`src/rtl/inv_mix_columns_iter.sv`:
```
// ---------------------------------------------------------------------------
// inv_mix_columns_iter
//   Iterative AES InvMixColumns over a 128-bit state. A single 32-bit column
//   datapath is reused for four consecutive cycles, one column per cycle,
//   updating the working register in place.
//
//   Optional build macro: MIXCOL_FWD_MODE_EN
//     When defined, adds input fwd_mode. It is captured when a state is
//     accepted and selects the forward MixColumns matrix for that operation.
//     Cycle timing is the same in both builds.
//
//   Ports
//     clk        : clock, rising edge
//     reset      : synchronous active-high reset
//     in_valid   : in_state carries a state to transform
//     in_ready   : block accepts a state this cycle (IDLE)
//     in_state   : input state, column c in bits [127-32c -: 32], row 0 = MSB
//     out_valid  : out_state holds a finished result (DONE)
//     out_ready  : consumer takes out_state
//     out_state  : working register, same layout as in_state
//     fwd_mode   : (MIXCOL_FWD_MODE_EN only) 1 = forward MixColumns
// ---------------------------------------------------------------------------
module inv_mix_columns_iter (
    input  logic         clk,
    input  logic         reset,
    input  logic         in_valid,
    output logic         in_ready,
    input  logic [127:0] in_state,
    output logic         out_valid,
    input  logic         out_ready,
    output logic [127:0] out_state
`ifdef MIXCOL_FWD_MODE_EN
    ,
    input  logic         fwd_mode
`endif
);

    localparam int unsigned STATE_W = 128;
    localparam int unsigned COL_W   = 32;
    localparam int unsigned NUM_COL = 4;

    localparam logic [1:0] IDLE = 2'd0;
    localparam logic [1:0] BUSY = 2'd1;
    localparam logic [1:0] DONE = 2'd2;

    // GF(2^8) multiply by x, reduction polynomial 0x11B
    function automatic logic [7:0] xtime(input logic [7:0] b);
        return {b[6:0], 1'b0} ^ (b[7] ? 8'h1b : 8'h00);
    endfunction

    function automatic logic [7:0] mul09(input logic [7:0] b);
        logic [7:0] x8;
        x8 = xtime(xtime(xtime(b)));
        return x8 ^ b;
    endfunction

    function automatic logic [7:0] mul0b(input logic [7:0] b);
        logic [7:0] x2;
        logic [7:0] x8;
        x2 = xtime(b);
        x8 = xtime(xtime(x2));
        return x8 ^ x2 ^ b;
    endfunction

    function automatic logic [7:0] mul0d(input logic [7:0] b);
        logic [7:0] x4;
        logic [7:0] x8;
        x4 = xtime(xtime(b));
        x8 = xtime(x4);
        return x8 ^ x4 ^ b;
    endfunction

    function automatic logic [7:0] mul0e(input logic [7:0] b);
        logic [7:0] x2;
        logic [7:0] x4;
        logic [7:0] x8;
        x2 = xtime(b);
        x4 = xtime(x2);
        x8 = xtime(x4);
        return x8 ^ x4 ^ x2;
    endfunction

    // Inverse column transform, circulant {0e,0b,0d,09}
    function automatic logic [31:0] inv_col(input logic [31:0] c);
        logic [7:0] a0, a1, a2, a3;
        logic [7:0] r0, r1, r2, r3;
        a0 = c[31:24];
        a1 = c[23:16];
        a2 = c[15:8];
        a3 = c[7:0];
        r0 = mul0e(a0) ^ mul0b(a1) ^ mul0d(a2) ^ mul09(a3);
        r1 = mul09(a0) ^ mul0e(a1) ^ mul0b(a2) ^ mul0d(a3);
        r2 = mul0d(a0) ^ mul09(a1) ^ mul0e(a2) ^ mul0b(a3);
        r3 = mul0b(a0) ^ mul0d(a1) ^ mul09(a2) ^ mul0e(a3);
        return {r0, r1, r2, r3};
    endfunction

`ifdef MIXCOL_FWD_MODE_EN
    // Forward column transform, circulant {02,03,01,01}
    function automatic logic [31:0] fwd_col(input logic [31:0] c);
        logic [7:0] a0, a1, a2, a3;
        logic [7:0] r0, r1, r2, r3;
        a0 = c[31:24];
        a1 = c[23:16];
        a2 = c[15:8];
        a3 = c[7:0];
        r0 = xtime(a0) ^ (xtime(a1) ^ a1) ^ a2 ^ a3;
        r1 = a0 ^ xtime(a1) ^ (xtime(a2) ^ a2) ^ a3;
        r2 = a0 ^ a1 ^ xtime(a2) ^ (xtime(a3) ^ a3);
        r3 = (xtime(a0) ^ a0) ^ a1 ^ a2 ^ xtime(a3);
        return {r0, r1, r2, r3};
    endfunction
`endif

    logic [1:0]         state;
    logic [1:0]         state_nxt;
    logic [1:0]         cnt;
    logic [1:0]         cnt_nxt;
    logic [STATE_W-1:0] work;
    logic [STATE_W-1:0] work_nxt;
    logic               in_ready_nxt;
    logic               out_valid_nxt;
    logic [COL_W-1:0]   col_in;
    logic [COL_W-1:0]   col_out;

`ifdef MIXCOL_FWD_MODE_EN
    logic               mode;
    logic               mode_nxt;
`endif

    // Column mux: slot j holds column 3-j (column 0 sits in the MSBs)
    always_comb begin
        col_in = '0;
        for (int j = 0; j < int'(NUM_COL); j++) begin
            if (cnt == 2'(3 - j)) begin
                col_in = work[COL_W*j +: COL_W];
            end
        end
    end

    // Shared column datapath
`ifdef MIXCOL_FWD_MODE_EN
    assign col_out = mode ? fwd_col(col_in) : inv_col(col_in);
`else
    assign col_out = inv_col(col_in);
`endif

    // Next-state, datapath and output decode
    always_comb begin
        state_nxt = state;
        cnt_nxt   = cnt;
        work_nxt  = work;
`ifdef MIXCOL_FWD_MODE_EN
        mode_nxt  = mode;
`endif
        case (state)
            IDLE: begin
                if (in_valid) begin
                    work_nxt  = in_state;
                    cnt_nxt   = 2'd0;
                    state_nxt = BUSY;
`ifdef MIXCOL_FWD_MODE_EN
                    mode_nxt  = fwd_mode;
`endif
                end
            end
            BUSY: begin
                for (int j = 0; j < int'(NUM_COL); j++) begin
                    if (cnt == 2'(3 - j)) begin
                        work_nxt[COL_W*j +: COL_W] = col_out;
                    end
                end
                // Counter wraps 3->0 on the last column
                cnt_nxt = cnt + 2'd1;
                if (cnt == 2'd3) begin
                    state_nxt = DONE;
                end
            end
            DONE: begin
                if (out_ready) begin
                    state_nxt = IDLE;
                end
            end
            default: begin
                state_nxt = IDLE;
            end
        endcase
        in_ready_nxt  = (state_nxt == IDLE);
        out_valid_nxt = (state_nxt == DONE);
    end

    // State and datapath registers
    always_ff @(posedge clk) begin
        if (reset) begin
            state     <= IDLE;
            cnt       <= 2'd0;
            work      <= '0;
            in_ready  <= 1'b1;
            out_valid <= 1'b0;
`ifdef MIXCOL_FWD_MODE_EN
            mode      <= 1'b0;
`endif
        end else begin
            state     <= state_nxt;
            cnt       <= cnt_nxt;
            work      <= work_nxt;
            in_ready  <= in_ready_nxt;
            out_valid <= out_valid_nxt;
`ifdef MIXCOL_FWD_MODE_EN
            mode      <= mode_nxt;
`endif
        end
    end

    assign out_state = work;

endmodule

```
`config.mk`:
```
export PLATFORM = ihp-sg13g2
export DESIGN_NAME = inv_mix_columns_iter
export DESIGN_NICKNAME = d
export VERILOG_FILES = /design/src/rtl/inv_mix_columns_iter.sv
export SDC_FILE = /design/constraint.sdc
export NUM_CORES = 1
export LEC_CHECK = 0
export BUFFER_PORTS_ARGS = -buffer_cell sg13g2_buf_4
export CORE_MARGIN = 22
export CORE_UTILIZATION = 30
export DETAILED_ROUTE_END_ITERATION = 10
export PLACE_DENSITY = 0.48
export SLEW_MARGIN = 15
export SYNTH_ARGS = -nofsm -noshare
export SYNTH_HDL_FRONTEND = slang
export SYNTH_SLANG_ARGS = --single-unit
export TNS_END_PERCENT = 50
```
`constraint.sdc`:
```
create_clock -name clk -period 2.2 [get_ports clk]
set_clock_uncertainty 0.05 [all_clocks]
set_input_delay 0.11 -clock clk [delete_from_list [all_inputs] [get_ports clk]]
set_output_delay 0.11 -clock clk [all_outputs]
set_load 0.1 [all_outputs]
```
==> flow_summary.json <==
{
  "setup_viol": 0,
  "ys_seq_area_share_pct": 40.35,
  "crit_buf_inv": 3,
  "drc": 0,
  "cp_max_fo": 7,
  "num_io_pins": 262,
  "yosysWarnings": 1,
  "wl_per_cell_um": 32.03,
  "rsz0062_at_grt": "true",
  "htreeDepth": 5,
  "routed_via_density": 5.439,
  "cpPeakStageDelay_ps": 270,
  "relSlewSlack_pct": 78.53,
  "hold_class": "in2reg",
  "grt_pass1_wl_um": 77810,
  "period_share_pct": 95.26,
  "grt_pass1_vias": 9833,
  "dieArea_mm2": 0.07618,
  "core_mm2": 0.05346,
  "start_kind": "flop",
  "power.leakage_nw": 1939,
  "dp.cells": 1446,
  "worstMarginPinSlew_ps": 538.3,
  "syn_area_mm2": 0.01615,
  "nets": 1795,
  "cts_buffer_depth": 3,
  "hold_viol": 0,
  "fmax_mhz": 477.2,
  "nWellTaps": 0,
  "wl_um": 53400,
  "grt_max_degree": 17,
  "crit_family": "XOR/XNOR gates",
  "cts_root_buf": "buf_8",
  "yosysMostFrequentCell": "xnor2_1",
  "clk_latency_ps": 370,
  "netlist_instances": 949,
  "nFillCells": 3160,
  "yosysTopAreaCell": "dfrbpq_1",
  "failed_checks": "max-fanout violations",
  "n_antenna_cell": 0,
  "crit_slowest_cell": "mux4_1",
  "row_count": 61,
  "globalplace.congestion": 0.5550,
  "drv_cap": 0,
  "die_h_um": 276.0,
  "worstSetupPathType": "reg2reg",
  "fp.dieW_um": 276.0,
  "cts_buffers": 49,
  "fin_crit_ps": 2096,
  "syn_area_per_cell_um2": 17.02,
  "crit_path_end_kind": "flop",
  "io_buffers": 261,
  "ys_ff_latch": 133,
  "stdcell_count": 1667,
  "synthTopCellsByArea": "dfrbpq_1 (40%), xnor2_1 (16%), a221oi_1 (7.9%)",
  "slew_violations": 0,
  "layout-drive-gt1-share_pct": 24.12,
  "powerDensity_mw_per_mm2": 693.1,
  "syn2layout_area_growth_pct": 59.12,
  "synth_common_cells": "xnor2_1 (176), dfrbpq_1 (133), a21oi_1 (132)",
  "path_cells": "buf_8 > mux4_1 > xor2_1 > buf_1 > xnor2_1 > xnor2_1 > xnor2_1 > buf_1 > nand2_1 > mux2_2 > a221oi_1",
  "ir_worst_vdd_mv": 16.14,
  "clkTransAtPathRegs_ps": 30,
  "synth.distinct_cells": 27,
  "cts_tree": "done",
  "antenna_found_initial": 0,
  "fin_ws_ps": 104.3,
  "critical_path_required_ps": 2380,
  "grt_usage_pct": 9.209,
  "worst_ep_arrival_time_ps": 2270,
  "drt-initial-drc-count": 470,
  "vias": 9067,
  "cpMostUsedCell": "xnor2_1",
  "drv_fanout": 1,
  "drt_pre_antenna_iters": 4,
  "post-dp-hpwl_um": 43350,
  "synth_top_flop_cell": "dfrbpq_1",
  "grt_overflow": 0,
  "start_util_pct": 30.21,
  "clock-sinks": 133,
  "ant_nets": 0,
  "synth_top_area_share_pct": 40.35,
  "pre_cts_slack_ps": -77.88,
  "status": "finished with violations"
}
state kept, by name, summed over array words and instances (netlist names):
name and cells:
out_state 128, cnt 2, in_ready 1, out_valid 1, state 1
path summary, 6_finish.rpt:
path                       from       endpoint  slack [ps]  cells after the start
setup reg to reg         cnt[0]   out_state[4]         100                     11
hold / removal     in_state[71]  out_state[71]          30                      4
setup / recovery         cnt[0]   out_state[4]         100                     11
hold reg to reg   out_state[36]  out_state[36]         270                      2
kinds of logic after synthesis:
kind of cell,synth area share (%)
AO/OA/AOI/OAI,15.78
XOR/XNOR,18.70
buffers and inverters,8.562
AND/OR/NAND/NOR,8.899
flip-flops,40.35
multiplexers,7.674
other,0.04494
per-stage QoR:
step / total power, mW / area [um^2] / hold WS, ps / util [%] / TNS [ps]
after floorplan: 11.04 / 17110 / 191.5 / - / 0
after global placement: 14.04 / 21620 / 260.5 / 40.45 / -617.9
after detailed placement: 13.94 / 21620 / 259.7 / 40.45 / -888.2
after CTS: 17.43 / 25330 / 2.377 / 47.38 / 0
after global routing: 18.84 / 25700 / 14.42 / 48.07 / -537.8
final: 17.81 / 25700 / 25.40 / 48.07 / 0
power breakdown:
part	switching [mW]	internal (mW)
sequential	0.303	3.93
combinational	6.13	4.34
clock	0.949	2.17
cell type report:
cell class                      instances  area [um^2]  share of cell area (%)
Clock buffer                           50         1511                   5.882
Clock inverter                          5        27.22                  0.1059
Tie cell                              133        965.3                   3.757
Timing Repair Buffer                  615         7867                   30.62
Inverter                               91        495.3                   1.928
Multi-Input combinational cell        640         8306                   32.33
Sequential cell                       133         6523                   25.38
worst reg2reg max path: stages (launching register included):
cell and delay [ps]:
dfrbpq_2 200, buf_8 100, mux4_1 280, xor2_1 180, buf_1 150, xnor2_1 150, xnor2_1 160, xnor2_1 180
buf_1 120, nand2_1 50, mux2_2 190, a221oi_1 140
routing by layer:
layer / wire (um) / global-route usage [%] / part of all wire [%] / vias to the layer above
Metal4: 854 / 0.06794 / 1.6 / 0
Metal3: 24100 / 15.07 / 45 / 120
Metal5: 0 / 0 / 0 / -
Metal1: - / - / - / 4717
Metal2: 28450 / 22.45 / 53 / 4230
what timing repair did:
item / 4_1_cts / 5_1_grt
pin swaps: 5 / 61
gates cloned: 0 / 0
setup endpoints to repair: 50 / 116
endpoints found under the hold margin: 127 / 0
gates resized for setup: 5 / 30
hold buffers: 127 / 0
setup buffers: 9 / 33
cells in the final DEF, fill, tap and decap left out, types with 2 or more instances in the layout:
cell	n
buf_4	271
xnor2_1	176
buf_1	161
tiehi	133
a21oi_1	132
dfrbpq_1	129
dlygate4sd3_1	127
inv_1	96
a221oi_1	88
nor2_1	52
buf_2	46
buf_8	43
nor3_1	42
nor2b_1	40
mux4_1	32
xor2_1	32
buf_16	17
nand2_2	14
nand2_1	9
o21ai_1	4
dfrbpq_2	4
nand2b_1	3
and2_1	3
nor2_2	3
nand2b_2	3
a21o_1	2
(Power assumes the default switching activity.)
